$ cat config.mk
export PLATFORM = ihp-sg13g2
export DESIGN_NAME = fetch_stage
export DESIGN_NICKNAME = d
export VERILOG_FILES = /design/src/rtl/fetch_stage_pkg.sv /design/src/rtl/fetch_skid_buf.sv /design/src/rtl/fetch_stage.sv
export SDC_FILE = /design/constraint.sdc
export NUM_CORES = 1
export LEC_CHECK = 0
export BUFFER_PORTS_ARGS = -buffer_cell sg13g2_buf_2
export CORE_MARGIN = 20
export CORE_UTILIZATION = 30
export CTS_BUF_LIST = sg13g2_buf_8 sg13g2_buf_16
export DETAILED_ROUTE_END_ITERATION = 8
export SYNTH_ARGS = -nofsm -noshare
export SYNTH_HDL_FRONTEND = slang
export SYNTH_SLANG_ARGS = --single-unit
$ cat constraint.sdc
create_clock -name clk_i -period 1.8 [get_ports clk_i]
set_input_delay 0.18 -clock clk_i [delete_from_list [all_inputs] [get_ports clk_i]]
set_output_delay 0.18 -clock clk_i [all_outputs]
set_load 0.05 [all_outputs]
$ cat src/rtl/fetch_stage_pkg.sv
// Shared constants, FSM encoding and IF/ID record for the instruction-fetch stage.
package fetch_stage_pkg;

    localparam int PC_W = 32;
    localparam logic [PC_W-1:0] RESET_PC_DEF  = 32'h0000_0000;
    localparam logic [31:0]     NOP_INSTR_DEF = 32'h0000_0013;

    typedef enum logic [1:0] {
        ST_IDLE  = 2'd0,
        ST_FETCH = 2'd1,
        ST_HOLD  = 2'd2
    } fetch_state_e;

    typedef struct packed {
        logic [PC_W-1:0] pc;
        logic [31:0]     instr;
        logic            valid;
    } ifid_t;

    function automatic logic [PC_W-1:0] pc_next(input logic [PC_W-1:0] pc);
        return pc + PC_W'(4);
    endfunction

endpackage

$ cat src/rtl/fetch_skid_buf.sv
// One-entry {pc, instr} holding register for a fetch returned while IF/ID is stalled.
module fetch_skid_buf
    import fetch_stage_pkg::*;
(
    input  logic            clk_i,
    input  logic            rst_i,
    input  logic            load_i,
    input  logic            clear_i,
    input  logic [PC_W-1:0] pc_i,
    input  logic [31:0]     instr_i,
    output logic            valid_o,
    output logic [PC_W-1:0] pc_o,
    output logic [31:0]     instr_o
);

    logic            valid_q, valid_d;
    logic [PC_W-1:0] pc_q, pc_d;
    logic [31:0]     instr_q, instr_d;

    always_comb begin
        valid_d = valid_q;
        pc_d    = pc_q;
        instr_d = instr_q;
        if (clear_i) begin
            valid_d = 1'b0;
        end else if (load_i) begin
            valid_d = 1'b1;
            pc_d    = pc_i;
            instr_d = instr_i;
        end
    end

    always_ff @(posedge clk_i or negedge rst_i) begin
        if (!rst_i) begin
            valid_q <= 1'b0;
            pc_q    <= '0;
            instr_q <= '0;
        end else begin
            valid_q <= valid_d;
            pc_q    <= pc_d;
            instr_q <= instr_d;
        end
    end

    assign valid_o = valid_q;
    assign pc_o    = pc_q;
    assign instr_o = instr_q;

endmodule

$ cat src/rtl/fetch_stage.sv
// Instruction-fetch stage: owns the PC, talks req/ack to instruction memory and
// drives the IF/ID register under HDU stall and ID-stage flush/redirect control.
module fetch_stage
    import fetch_stage_pkg::*;
#(
    parameter logic [PC_W-1:0] RESET_PC  = RESET_PC_DEF,
    parameter logic [31:0]     NOP_INSTR = NOP_INSTR_DEF
) (
    input  logic            clk_i,
    input  logic            rst_i,
    input  logic            start_i,
    input  logic            pc_write_i,
    input  logic            stall_i,
    input  logic            flush_i,
    input  logic [PC_W-1:0] branch_target_i,
    output logic            imem_req_o,
    output logic [PC_W-1:0] imem_addr_o,
    input  logic            imem_ack_i,
    input  logic [31:0]     imem_data_i,
    output logic [PC_W-1:0] ifid_pc_o,
    output logic [31:0]     ifid_instr_o,
    output logic            ifid_valid_o
);

    fetch_state_e    state_q, state_d;
    logic [PC_W-1:0] pc_q, pc_d;
    logic            pend_q, pend_d;
    logic [PC_W-1:0] pend_tgt_q, pend_tgt_d;
    ifid_t           ifid_q, ifid_d;

    logic            hold;
    logic            skid_load, skid_clear, skid_valid;
    logic [PC_W-1:0] skid_pc;
    logic [31:0]     skid_instr;
    ifid_t           bubble;

    assign hold = stall_i | ~pc_write_i;

    // A bubble keeps the last PC so downstream debug still sees where IF/ID was.
    always_comb begin
        bubble       = ifid_q;
        bubble.instr = NOP_INSTR;
        bubble.valid = 1'b0;
    end

    always_comb begin
        state_d    = state_q;
        pc_d       = pc_q;
        pend_d     = pend_q;
        pend_tgt_d = pend_tgt_q;
        ifid_d     = ifid_q;
        skid_load  = 1'b0;
        skid_clear = 1'b0;

        case (state_q)
            ST_IDLE: begin
                if (start_i) state_d = ST_FETCH;
            end

            ST_FETCH: begin
                if (imem_ack_i) begin
                    if (flush_i || pend_q) begin
                        pc_d   = flush_i ? branch_target_i : pend_tgt_q;
                        pend_d = 1'b0;
                        ifid_d = bubble;
                    end else if (hold) begin
                        skid_load = 1'b1;
                        state_d   = ST_HOLD;
                    end else begin
                        ifid_d.pc    = pc_q;
                        ifid_d.instr = imem_data_i;
                        ifid_d.valid = 1'b1;
                        pc_d         = pc_next(pc_q);
                    end
                end else if (flush_i) begin
                    // The outstanding request must keep its address; redirect once it acks.
                    pend_d     = 1'b1;
                    pend_tgt_d = branch_target_i;
                    ifid_d     = bubble;
                end else if (!hold) begin
                    ifid_d = bubble;
                end
            end

            ST_HOLD: begin
                if (flush_i) begin
                    skid_clear = 1'b1;
                    pc_d       = branch_target_i;
                    ifid_d     = bubble;
                    state_d    = ST_FETCH;
                end else if (!hold) begin
                    ifid_d.pc    = skid_pc;
                    ifid_d.instr = skid_instr;
                    ifid_d.valid = skid_valid;
                    skid_clear   = 1'b1;
                    pc_d         = pc_next(pc_q);
                    state_d      = ST_FETCH;
                end
            end

            default: state_d = ST_IDLE;
        endcase
    end

    always_ff @(posedge clk_i or negedge rst_i) begin
        if (!rst_i) begin
            state_q      <= ST_IDLE;
            pc_q         <= RESET_PC;
            pend_q       <= 1'b0;
            pend_tgt_q   <= '0;
            ifid_q.pc    <= '0;
            ifid_q.instr <= NOP_INSTR;
            ifid_q.valid <= 1'b0;
        end else begin
            state_q    <= state_d;
            pc_q       <= pc_d;
            pend_q     <= pend_d;
            pend_tgt_q <= pend_tgt_d;
            ifid_q     <= ifid_d;
        end
    end

    fetch_skid_buf u_skid (
        .clk_i   (clk_i),
        .rst_i   (rst_i),
        .load_i  (skid_load),
        .clear_i (skid_clear),
        .pc_i    (pc_q),
        .instr_i (imem_data_i),
        .valid_o (skid_valid),
        .pc_o    (skid_pc),
        .instr_o (skid_instr)
    );

    assign imem_req_o   = (state_q == ST_FETCH);
    assign imem_addr_o  = pc_q;
    assign ifid_pc_o    = ifid_q.pc;
    assign ifid_instr_o = ifid_q.instr;
    assign ifid_valid_o = ifid_q.valid;

endmodule

==> Word-level counts from Yosys, hierarchy flattened <==
Index checks and enable logic that the tools add are counted.
{ "op_classes": {"add_sub_neg": 1, "bitwise": 4, "muxes": 33, "n_eq_ne": 13, "reduce_logical": 12} }
{ "op_table": {"columns": ["op", "count"], "rows": [
  ["2-to-1 mux 65 bit", 5],
  ["2-to-1 mux 32 bit", 5],
  ["case mux 65 bit (2 select lines)", 1],
  ["2-to-1 mux 33 bit", 2],
  ["case mux 32 bit (2 select lines)", 1],
  ["adder 32 x 3 -> 32 bit, second input constant", 1],
  ["2-to-1 mux 1 bit", 12],
  ["2-to-1 mux 2 bit", 6],
  ["inequality test 2 bit, second input constant", 5],
  ["inequality test 2 x 1 -> 1 bit, second input constant", 3],
  ["case mux 2 bit (3 select lines)", 1],
  ["AND reduction 2 bit", 3],
  ["AND reduction 6 bit", 1],
  ["nonzero test 2 bit", 3],
  ["AND reduction 5 bit", 1],
  ["inequality test 4 x 3 -> 1 bit, second input constant", 1],
  ["inequality test 4 bit, second input constant", 1],
  ["AND reduction 4 bit", 1],
  ["inequality test 3 bit, second input constant", 1],
  ["NOT 1 bit", 3],
  ["AND reduction 3 bit", 1],
  ["== test 2 x 1 -> 1 bit, second input constant", 1],
  ["== test 2 bit, second input constant", 1],
  ["zero test 2 bit", 1],
  ["2 further kinds", 2]
]} }
{ "word_totals": {"wordCells": 73, "output_inout_bits": 98, "regBits": 197} }

==> Logic depth before layout (Yosys ltp) <==
Gate-level depths: netlist of run 1.
{ "logic_depth": {"ltp_word": 8, "mapped_depth": 9} }

==> By module <==
Synthesis of run 1 repeated with hierarchy kept, for this count alone.
{ "hier_totals": {"hier_cells": 898, "hier_area_um2": 17336.9} }
{ "modules_own_cells": {"columns": ["module", "seq_area_each_um2", "area_per_inst_um2", "instances", "cells_per_inst"], "rows": [
  ["fetch_stage", 6466.5, 12668.5, 1, 759],
  ["fetch_skid_buf", 3184.3, 4668.5, 1, 139]
]} }

==> Least setup slack after synthesis of run 1 <==
OpenSTA, ideal clock, no wires.
{ "synth_path": {"kind": "reg2reg", "from": "reg state_q[0]", "to": "reg pend_tgt_q[23]", "path_buffers": 2, "stages_incl_launch_ff": 7, "required_time_ns": 1.678, "arrival_ns": 1.416, "period_less_slack_ns": 1.537, "path_slack_ns": 0.263, "path_cell_list": "dfrbpq_1 nor2b_1 nand2_1 nor2_1 buf_1 buf_1 mux2_1"} }
{ "synth_between": {"elab_chain_len": 2} }
{ "synth_lines": {"columns": ["item", "line", "rtl"], "rows": [
  ["start, declared", "fetch_stage.sv:25", "fetch_state_e state_q, state_d;"],
  ["start signal, assigned", "fetch_stage.sv:115", "state_q <= state_d;"],
  ["== test 2 x 1 -> 1 bit", null, null],
  ["via imem_req_o", "fetch_stage.sv:16", "output logic imem_req_o,"],
  ["AND reduction 2 bit (no line)", null, null],
  ["end signal, assigned", "fetch_stage.sv:118", "pend_tgt_q <= pend_tgt_d;"],
  ["end, declared", "fetch_stage.sv:28", "logic [PC_W-1:0] pend_tgt_q, pend_tgt_d;"]
]} }
The timed path passes the listed nets, and every way through them passes these cells.
A chain may end at the register's enable or synchronous reset.

==> Final worst setup path of run 1 <==
{ "layout_path": {"from": "reg pc_q[13], in the netlist imem_addr_o[13]", "to": "reg pc_q[28], in the netlist imem_addr_o[28]"} }
{ "layout_between": {"elab_chain_len": 5, "word_cells_on_any_way": 6, "cone_classes": "add/sub (1); mux (5)"} }
{ "layout_lines": {"columns": ["item", "line", "rtl"], "rows": [
  ["start, declared", "fetch_stage.sv:26", "logic [PC_W-1:0] pc_q, pc_d;"],
  ["start signal, assigned", "fetch_stage.sv:116", "pc_q <= pc_d;"],
  ["adder 32 x 3 -> 32 bit *", "fetch_stage_pkg.sv:21", "return pc + PC_W'(4);"],
  ["2-to-1 mux 32 bit *", "fetch_stage.sv:66, fetch_stage.sv:91", null],
  ["2-to-1 mux 32 bit", "fetch_stage.sv:62", "if (flush_i || pend_q) begin"],
  ["2-to-1 mux 32 bit", "fetch_stage.sv:61", "if (imem_ack_i) begin"],
  ["case mux 32 bit (2 select lines) *", "fetch_stage.sv:55", "case (state_q)"]
]} }
Every way passes the cells marked *; elsewhere a longest branch is shown, timed or not. The select of a mux whose other input is x is not followed.

==> flow_metrics.tcl, run 1 <==
set metrics [dict create \
    number_of_buffers_and_inverters_on_the_critical_path 0 \
    synth.cell_area_mm2 0.0173 \
    clock_power_share_pct 21.5 \
    pwr_density_cell_mw_per_mm2 850 \
    grt_start_max_net_pins 17 \
    power.internal_w 0.0132 \
    track_usage_pct 6.75 \
    die-area_mm2 0.0783 \
    crit_path_end_kind "flop" \
    place.port_buffers 168 \
    number_of_buffers_inserted_by_post_cts_setup_repair 0 \
    p_sw_w 0.00538 \
    combinationalPowerShare_pct 27.9 \
    relSlewSlack_pct 84.3 \
    period_share_pct 84.5 \
    num_vias 8233 \
    placement_rows 62 \
    worstPathCellList "nand4_1, nor3_1, nand4_1, or4_1, nand4_1" \
    routed-wl-metal4_mm 1.76 \
    clk_pin_slew_ns 0.03 \
    die_h_um 280 \
    detailedPlacementHpwl_mm 31.6 \
    hold_path_depth 2 \
    worst_path_largest_cell_delay_ns 0.34 \
    grt_pass1_wl_mm 60.8 \
    finalWeightedCongestion 0.495 \
    cp.depth 5 \
    avgSynthCellArea_um2 18.9 \
    die_wd_um 280 \
    detailed_routing_wirelength_on_metal2_mm 19.8 \
    final-setup-viol-count 0 \
    cts_root_buffer "sg13g2_buf_8" \
    clock_latency_on_the_worst_skew_pair_ns 0.38 \
    failing_checks "max-fanout violations" \
    finalInstanceArea_mm2 0.0218 \
    drt_iter0_drc 445 \
    grt_setup_unrepaired "false" \
    finalCriticalPeriod_ns 1.52 \
    setup.worst_path.start_class "flop" \
    synthesis.nets 982 \
    p_sw_share_pct 29.0 \
    antenna_diode_count 0 \
    crit_type "reg2reg" \
    critPathTopFamily "simple AND/OR/NAND/NOR gates" \
    finalHoldViolations 0 \
    final-max-slew-violation-count 0 \
    global_route.usage.metal3_pct 11.2 \
    placement.cell_area_mm2 0.0192 \
    globalRoute.busiestLayer "Metal2" \
    gr-usage-metal4_pct 0.182 \
    amount_of_wire_on_metal3_after_detailed_routing_mm 18.7 \
    detail_route.wirelength_mm 40.2 \
    viasPerCell 6.47 \
    synth_cells 911 \
    seq_power_share_pct 50.6 \
    grt-ovfl-total 0 \
    global_route.usage.metal2_pct 16.1 \
    synth-warning-count 1 \
    remaining_drc_errors 0 \
    yosysSeqAreaShare_pct 56.0 \
    cts_tree "built" \
    crit_required_ns 2.06 \
    worst-path-max-fanout 8 \
    power.static_leakage_nw 2300 \
    yosys.cell_types.count 34 \
    cp_data_arrival_time_ns 1.78 \
    drv_fanout 1 \
    tritoncts.num_buffers 49 \
    n_fill_cell 3416 \
    fp.coreArea_mm2 0.0561 \
    number_of_global_route_vias_before_repair 8520 \
    run_status "complete, but fails checks" \
    cts.sinks 197 \
    final_nets 1340 \
    crit_slowest_cell "sg13g2_nand4_1" \
    worst_r2r_path_depth 5 \
    worst-slew-pin-transition_ns 0.394 \
    layout.core_utilization_pct 38.9 \
    num_tap_cells 0 \
    cts.path.max_buffers 3 \
    max_cap_violations 0 \
    htree_num_levels 5 \
    avgRoutedWirePerCell_um 31.6 \
    worst_hold_path_type "in2reg" \
    antenna_violations_before_repair 0 \
    drt_pre_antenna_iters 4 \
    area.growth.synth_to_final_pct 26.5 \
    drive_above_1_share_pct 18.5 \
    path_common_cell "sg13g2_nand4_1" \
    final_antenna_net_count 0 \
    initial_core_util_pct 30.7 \
    power.ir.vdd_worst_mv 15.6 \
    maximum_clock_frequency_ghz 0.658 \
    setup_total_negative_slack_ns 0 \
    num_io_pins 169 \
    finalClockSkew_ns 0.0102 \
    ys_ff_latch 197 \
]
power by group through the flow:
| stage | combinational [W] | sequential (W) | clock, W |
|---|---|---|---|
| floorplan | 0.00249 | 0.0104 | 0 |
| global placement | 0.00506 | 0.00941 | 0 |
| detailed placement | 0.00512 | 0.00946 | 0 |
| CTS | 0.00523 | 0.00942 | 0.00403 |
| global route | 0.00561 | 0.00959 | 0.00421 |
| finish | 0.00518 | 0.00940 | 0.00398 |
kinds of logic after synthesis:
logic type      count (synthesis)  share of synthesized area [%]
mux                           101                           10.6
compound gates                231                           13.7
simple gates                  267                           14.0
flops                         197                           56.0
buf+inv                       115                           5.71
worst paths after layout:
| path | from | end | slack, ns |
|---|---|---|---|
| max in group asynchronous | rst_i | pend_tgt_q[15] | 1.09 |
| hold reg to reg | ifid_pc_o[4] | ifid_pc_o[4] | 0.28 |
| min in group asynchronous | rst_i | ifid_instr_o[27] | 0.19 |
| setup / recovery | imem_addr_o[13] | imem_addr_o[28] | 0.28 |
| hold / removal | branch_target_i[13] | pend_tgt_q[13] | 0.04 |
| setup reg to reg | imem_addr_o[13] | imem_addr_o[28] | 0.28 |
state kept, by name (all words and copies together) (netlist names):
| signal | count |
|---|---|
| pend_q | 1 |
| ifid_pc_o | 32 |
| ifid_instr_o | 32 |
| u_skid.valid_o | 1 |
| u_skid.pc_o | 32 |
| imem_addr_o | 32 |
| ifid_valid_o | 1 |
| pend_tgt_q | 32 |
| state_q | 2 |
| u_skid.instr_o | 32 |
synth_stat cells, drive strengths merged:
cell type	number	area (um^2)
or3	1	12.7
or2	10	90.7
nand4	24	261
dfrbpq	197	9650
nor2	56	410
nand2	64	464
inv	23	127
nand2b	10	90.7
or4	10	145
o21ai	72	653
nand3	21	191
a22oi	90	976
and4	5	72.6
dlygate4sd1	1	14.5
a221oi	16	232
nor3	15	143
nor2b	27	245
a21oi	46	417
nand3b	8	102
mux2	101	1830
and2	7	63.5
and3	5	63.5
nor4	4	54.4
buf	91	844
a21o	7	88.9
cell usage in the layout (no fill, tap or decap), drive strengths merged:
cell type and n:
nor2 56, nor2b 27, and4 5, nor4 4, mux2 101, or2 10
buf 384, a221oi 16, a21o 7, o21ai 72, or3 1, a22oi 90
a21oi 46, nand2b 10, or4 10, nor3 15, nand3b 8, dfrbpq 197
inv 28, nand3 21, nand4 24, and2 7, nand2 64, and3 5
dlygate4sd3 64
stage by stage:
step	setup slack (ns)	hold slack, ns	total power [W]	cells
after global placement	0.279	0.274	0.0145	1154
final	0.279	0.0415	0.0186	1272
after global routing	0.141	0.0226	0.0194	1272
after detailed placement	0.264	0.276	0.0146	1154
after floorplan	0.263	0.260	0.0129	911
after CTS	0.281	0.00317	0.0187	1269
cell type report:
class	instances	area, um^2	share of cell area, %
Multi-Input combinational cell	599	6620	30.3
Clock inverter	5	27.2	0.125
Timing Repair Buffer	399	3890	17.8
Clock buffer	49	1500	6.89
Sequential cell	197	9650	44.2
Inverter	23	127	0.582
per-layer routing:
| layer | share of wire (%) | vias up |
|---|---|---|
| Metal5 | 0 | - |
| Metal4 | 4.4 | 0 |
| Metal3 | 47 | 172 |
| Metal2 | 49 | 3886 |
| Metal1 | - | 4175 |
what timing repair did:
| item | 4_1_cts | 5_1_grt |
|---|---|---|
| resized for setup | 0 | 0 |
| hold endpoints to repair | 63 | 3 |
| hold buffers | 61 | 3 |
| setup endpoints to repair | 0 | 0 |
Note: power is estimated with default switching activity, not from simulation.
==> inputs of run 2 (changes only) <==
Clock period 1.8 ns to 1.5 ns, I/O delays scaled along.
==> run 2 against run 1 <==
Net effect:
- the run still ends with max-fanout violations unresolved
- sequential share of layout area down 0.64 points
- die area unchanged
- cell count up 1.7%
- hold slack worse by 0.018 ns
- sequential power up 18%
- non-clock buffer count up 21
- register-to-register slack worse by 0.17 ns
- routed wire length up 1.6%
- utilization up 0.59 points
- flip-flop and latch count unchanged
- combinational power up 26%
- cell area up 1.5%
- critical endpoint is now ifid_instr_o[20]
- highest routed layer unchanged
==> flow_metrics.tcl, run 2 (synthesis gave the netlist of run 1 again) <==
set metrics [dict create \
    detailedPlacementHpwl_mm 32.2 \
    finalWeightedCongestion 0.493 \
    crit_slowest_cell "sg13g2_dlygate4sd3_1" \
    crit_path_end_kind "flop" \
    finalHoldViolations 0 \
    worst-slew-pin-transition_ns 0.273 \
    num_tap_cells 0 \
    place.detailed.instances 1172 \
    power.ir.vdd_worst_mv 23.9 \
    hold_path_depth 2 \
    clk_pin_slew_ns 0.03 \
    die-area_mm2 0.0783 \
    number_of_global_route_vias_before_repair 8480 \
    crit-reg2reg-capture "imem_addr_o[28]" \
    final-setup-viol-count 0 \
    setup.worst_path.start_class "primary input" \
    maximum_clock_frequency_ghz 0.716 \
    n_fill_cell 3426 \
    finalCriticalPeriod_ns 1.40 \
    stdcell_count 1293 \
    cts_tree "built" \
    relSlewSlack_pct 89.1 \
    crit_type "in2reg" \
    worst_hold_startpoint "branch_target_i[12]" \
    drt_pre_antenna_iters 4 \
    tritoncts.num_buffers 49 \
    drive_above_1_share_pct 21.1 \
    drv_fanout 1 \
    finalClockSkew_ns 0.0109 \
    place.port_buffers 168 \
    final_common_cell "sg13g2_buf_2" \
    run_status "complete, but fails checks" \
    num_io_pins 169 \
    final_nets 1361 \
    initial_core_util_pct 30.7 \
    avgRoutedWirePerCell_um 31.6 \
    final-max-slew-violation-count 0 \
    placement_rows 62 \
    fp.coreArea_mm2 0.0561 \
    cts.path.max_buffers 3 \
    period_share_pct 93.2 \
    worstReg2RegStart "imem_addr_o[6]" \
    placement.cell_area_mm2 0.0195 \
    max_cap_violations 0 \
    setup_total_negative_slack_ns 0 \
    htree_num_levels 5 \
    worst-path-max-fanout 8 \
    path_common_cell "sg13g2_buf_8" \
    num_vias 8202 \
    die_wd_um 280 \
    mostFrequentLayoutCells "sg13g2_buf_2, sg13g2_dfrbpq_1, sg13g2_buf_1" \
    grt-ovfl-total 0 \
    crit_required_ns 1.75 \
    setup.reg_to_reg.worst_slack_ns 0.11 \
    clock_latency_on_the_worst_skew_pair_ns 0.37 \
    die_h_um 280 \
    worst_hold_path.endpoint "pend_tgt_q[12]" \
    detail_route.wirelength_mm 40.9 \
    grt_pass1_wl_mm 60.7 \
    grt_start_max_net_pins 17 \
    failing_checks "max-fanout violations" \
    drt_iter0_drc 470 \
    finalInstanceArea_mm2 0.0222 \
    antenna_diode_count 0 \
    worstPathCellList "dlygate4sd3_1, buf_2, nand3b_1, or2_1, a22oi_1, buf_8, buf_8, buf_1, nor2_1, a21oi_1" \
    cts.sinks 197 \
    cts_root_buffer "sg13g2_buf_8" \
    viasPerCell 6.34 \
    antenna_violations_before_repair 0 \
    cp_data_arrival_time_ns 1.64 \
    final_antenna_net_count 0 \
    pwr_density_cell_mw_per_mm2 1010 \
    remaining_drc_errors 0 \
    power.static_leakage_nw 2290 \
    area.growth.synth_to_final_pct 28.4 \
    track_usage_pct 6.78 \
    worst_r2r_path_depth 7 \
    worst_hold_path_type "in2reg" \
    worst_path_largest_cell_delay_ns 0.38 \
]
run 2: what timing repair did:
item | in CTS | in global routing
resized for setup | 0 | 2
endpoints found under the hold margin | 97 | 0
setup endpoints to repair | 0 | 4
hold buffers | 64 | 0
setup buffers | 0 | 3
run 2: worst max-delay path by stage:
stage,start,endpoint,depth (start not counted)
floorplan,imem_addr_o[10],imem_addr_o[18],6
global placement,imem_ack_i,ifid_instr_o[20],9
detailed placement,stall_i,imem_addr_o[28],7
CTS,imem_addr_o[6],imem_addr_o[14],6
global route,imem_addr_o[6],imem_addr_o[28],7
finish,imem_ack_i,ifid_instr_o[20],10
run 2: worst max-delay path: cells and delay by family:
kind            cells  cell delay [ns]
buf+inv             5             0.85
simple gates        3             0.41
compound gates      2             0.23
run 2: final cells by class:
class,instances,area [um^2],area share [%]
clock inverter,5,27.2,0.123
sequential,197,9660,43.6
inverter,23,127,0.573
timing repair buffer,420,4220,19.0
clock buffer,49,1500,6.79
multi-input combinational,599,6620,29.9
run 2: report_power, final:
group / internal (W) / total (W) / switching (W)
Sequential: 0.0102 / 0.0111 / 0.000901
Combinational: 0.00253 / 0.00655 / 0.00401
Clock: 0.00318 / 0.00479 / 0.00161
Total: 0.0159 / 0.0225 / 0.00653
run 2: layer usage:
metal / wire (um) / GRT usage (%)
Metal5: 0 / 0
Metal3: 19200 / 11.5
Metal2: 20900 / 16.0
Metal4: 798 / 0.127
run 2: through the flow:
stage | power, W | setup WS [ns] | hold WS (ns) | utilization, %
global placement | 0.0175 | 0.145 | 0.273 | 34.8
global route | 0.0235 | -0.00142 | 0.0102 | 39.5
finish | 0.0225 | 0.103 | 0.0233 | 39.5
CTS | 0.0226 | 0.0649 | 0.00492 | 39.4
detailed placement | 0.0177 | 0.134 | 0.277 | 34.8
floorplan | 0.0155 | 0.00529 | 0.230 | -
==> inputs of run 3 (changes only) <==
Settings changed: CORE_UTILIZATION 30 to 58, CTS_BUF_LIST sg13g2_buf_8 sg13g2_buf_16 to sg13g2_buf_4 sg13g2_buf_8, PLACE_DENSITY from default to 0.84.
==> run 3 against run 2 <==
Net effect:
- the run still ends with max-fanout violations unresolved
- non-clock buffer count decreased by 61
- clock skew about the same
- cell count decreased by 4.7%
- power decreased by 4.1%
- clock power decreased by 19%
- cell area decreased by 6.1%
- sequential share of layout area increased by 2.8 points
- hold slack improved by 0.0028 ns
- largest power group unchanged
==> flow_metrics.tcl, run 3 (synthesis gave the netlist of run 1 again) <==
set metrics [dict create \
    run_status "complete, but fails checks" \
    failing_checks "max-fanout violations" \
    relSlewSlack_pct 88.1 \
    crit_type "reg2reg" \
    drt_iter0_drc 467 \
    detailedPlacementHpwl_mm 29.1 \
    detailed_routing_wirelength_on_metal2_mm 18.7 \
    cp_data_arrival_time_ns 1.58 \
    final_common_cell "sg13g2_dfrbpq_1" \
    remaining_drc_errors 0 \
    num_tap_cells 0 \
    stdcell_count 1232 \
    die-area_mm2 0.0451 \
    num_vias 8192 \
    num_io_pins 169 \
    final-setup-viol-count 0 \
    cts.sinks 197 \
    final.setup.worst_slack_ns 0.101 \
    crit_required_ns 1.69 \
    setup.worst_path.start_class "flop" \
    setup_total_negative_slack_ns 0 \
    clk_pin_slew_ns 0.03 \
    area.growth.synth_to_final_pct 20.5 \
    topRoutingLayerUsed "Metal5" \
    finalHoldViolations 0 \
    cts.path.max_buffers 3 \
    final_antenna_net_count 0 \
    amount_of_wire_on_metal3_after_detailed_routing_mm 17.1 \
    final-max-slew-violation-count 0 \
    grt_start_max_net_pins 17 \
    grt-ovfl-total 0 \
    drv_fanout 1 \
    worst_hold_path_type "in2reg" \
    crit_path_end_kind "flop" \
    period_share_pct 93.3 \
    htree_num_levels 5 \
    placement_rows 44 \
    clock_latency_on_the_worst_skew_pair_ns 0.31 \
    die_wd_um 212 \
    cts_root_buffer "sg13g2_buf_8" \
    layout.core_utilization_pct 72.8 \
    cts_tree "built" \
    finalCriticalPeriod_ns 1.40 \
    fp.coreArea_mm2 0.0286 \
    avgRoutedWirePerCell_um 30.7 \
    routed-wl-metal4_mm 1.97 \
    place.detailed.instances 1174 \
    mostFrequentLayoutCells "sg13g2_dfrbpq_1, sg13g2_buf_2, sg13g2_buf_1" \
    grt_pass1_wl_mm 58.2 \
    drive_above_1_share_pct 21.4 \
    finalClockSkew_ns 0.0107 \
    setup.reg_to_reg.worst_slack_ns 0.10 \
    n_fill_cell 1196 \
    place.port_buffers 168 \
    maximum_clock_frequency_ghz 0.715 \
    max_cap_violations 0 \
    worst-path-max-fanout 7 \
    grt_setup_unrepaired "false" \
    number_of_global_route_vias_before_repair 8420 \
    viasPerCell 6.65 \
    post-place-ws_ns 0.0888 \
    final_nets 1300 \
    drt_pre_antenna_iters 4 \
    antenna_diode_count 0 \
    worst-slew-pin-transition_ns 0.300 \
    die_h_um 212 \
    pwr_density_cell_mw_per_mm2 1040 \
    initial_core_util_pct 60.4 \
    power.ir.vdd_worst_mv 21.4 \
    detail_route.wirelength_mm 37.8 \
    tritoncts.num_buffers 49 \
    power.static_leakage_nw 649 \
    report.power.total_w 0.0216 \
    track_usage_pct 11.1 \
    antenna_violations_before_repair 0 \
    finalWeightedCongestion 0.546 \
]
[run 3: cell count changes in the layout (fill, tap and decap cells not counted), sizes merged]
cell | previous run | this run
buf | 405 | 408
dlygate4sd3 | 64 | 0
[run 3: final cells by class]
cell class	count	area (um^2)	area share (%)
flip-flops and latches	197	9660	46.4
multi-input cells	599	6620	31.8
repair buffers	359	3210	15.4
clock buffers	49	1160	5.56
inverters	23	127	0.611
clock inverters	5	27.2	0.131
[run 3: worst max-delay path, stage by stage (launching register included)]
cell             delay [ns]
sg13g2_dfrbpq_2        0.22
sg13g2_nand4_1         0.17
sg13g2_buf_1           0.15
sg13g2_nor3_1          0.14
sg13g2_nand4_1         0.30
sg13g2_or4_1           0.24
sg13g2_nand4_1         0.05
[run 3: routing by layer]
layer   GRT usage (%)  vias to the layer above
Metal3           17.9                      329
Metal2           27.1                     3765
Metal5              0                        -
Metal4          0.413                        3
Metal1              -                     4095
[run 3: final timing paths]
| path | startpoint | to | cells past startpoint |
|---|---|---|---|
| max | imem_addr_o[9] | imem_addr_o[28] | 6 |
| min | branch_target_i[16] | pend_tgt_q[16] | 3 |
| max reg2reg | imem_addr_o[9] | imem_addr_o[28] | 6 |
| min reg2reg | ifid_pc_o[4] | ifid_pc_o[4] | 2 |
| max in group asynchronous | rst_i | ifid_instr_o[28] | 4 |
| min in group asynchronous | rst_i | pend_tgt_q[23] | 2 |
[run 3: repair_timing]
action,in CTS,in global routing
setup buffers,0,4
gates resized for setup,0,2
hold buffers,0,0
endpoints found under the setup margin,0,18
[run 3: per-stage QoR]
| stage | cell area, um^2 | hold WS (ns) |
|---|---|---|
| final | 20800 | 0.0262 |
| after global routing | 20800 | 0.0151 |
| after CTS | 20800 | 0.00208 |
| after detailed placement | 19600 | 0.275 |
| after global placement | 19600 | 0.271 |
| after floorplan | 17300 | 0.230 |
[run 3: power breakdown]
group / switching (W) / internal, W
combinational: 0.00398 / 0.00248
sequential: 0.000961 / 0.0102
clock: 0.00149 / 0.00240
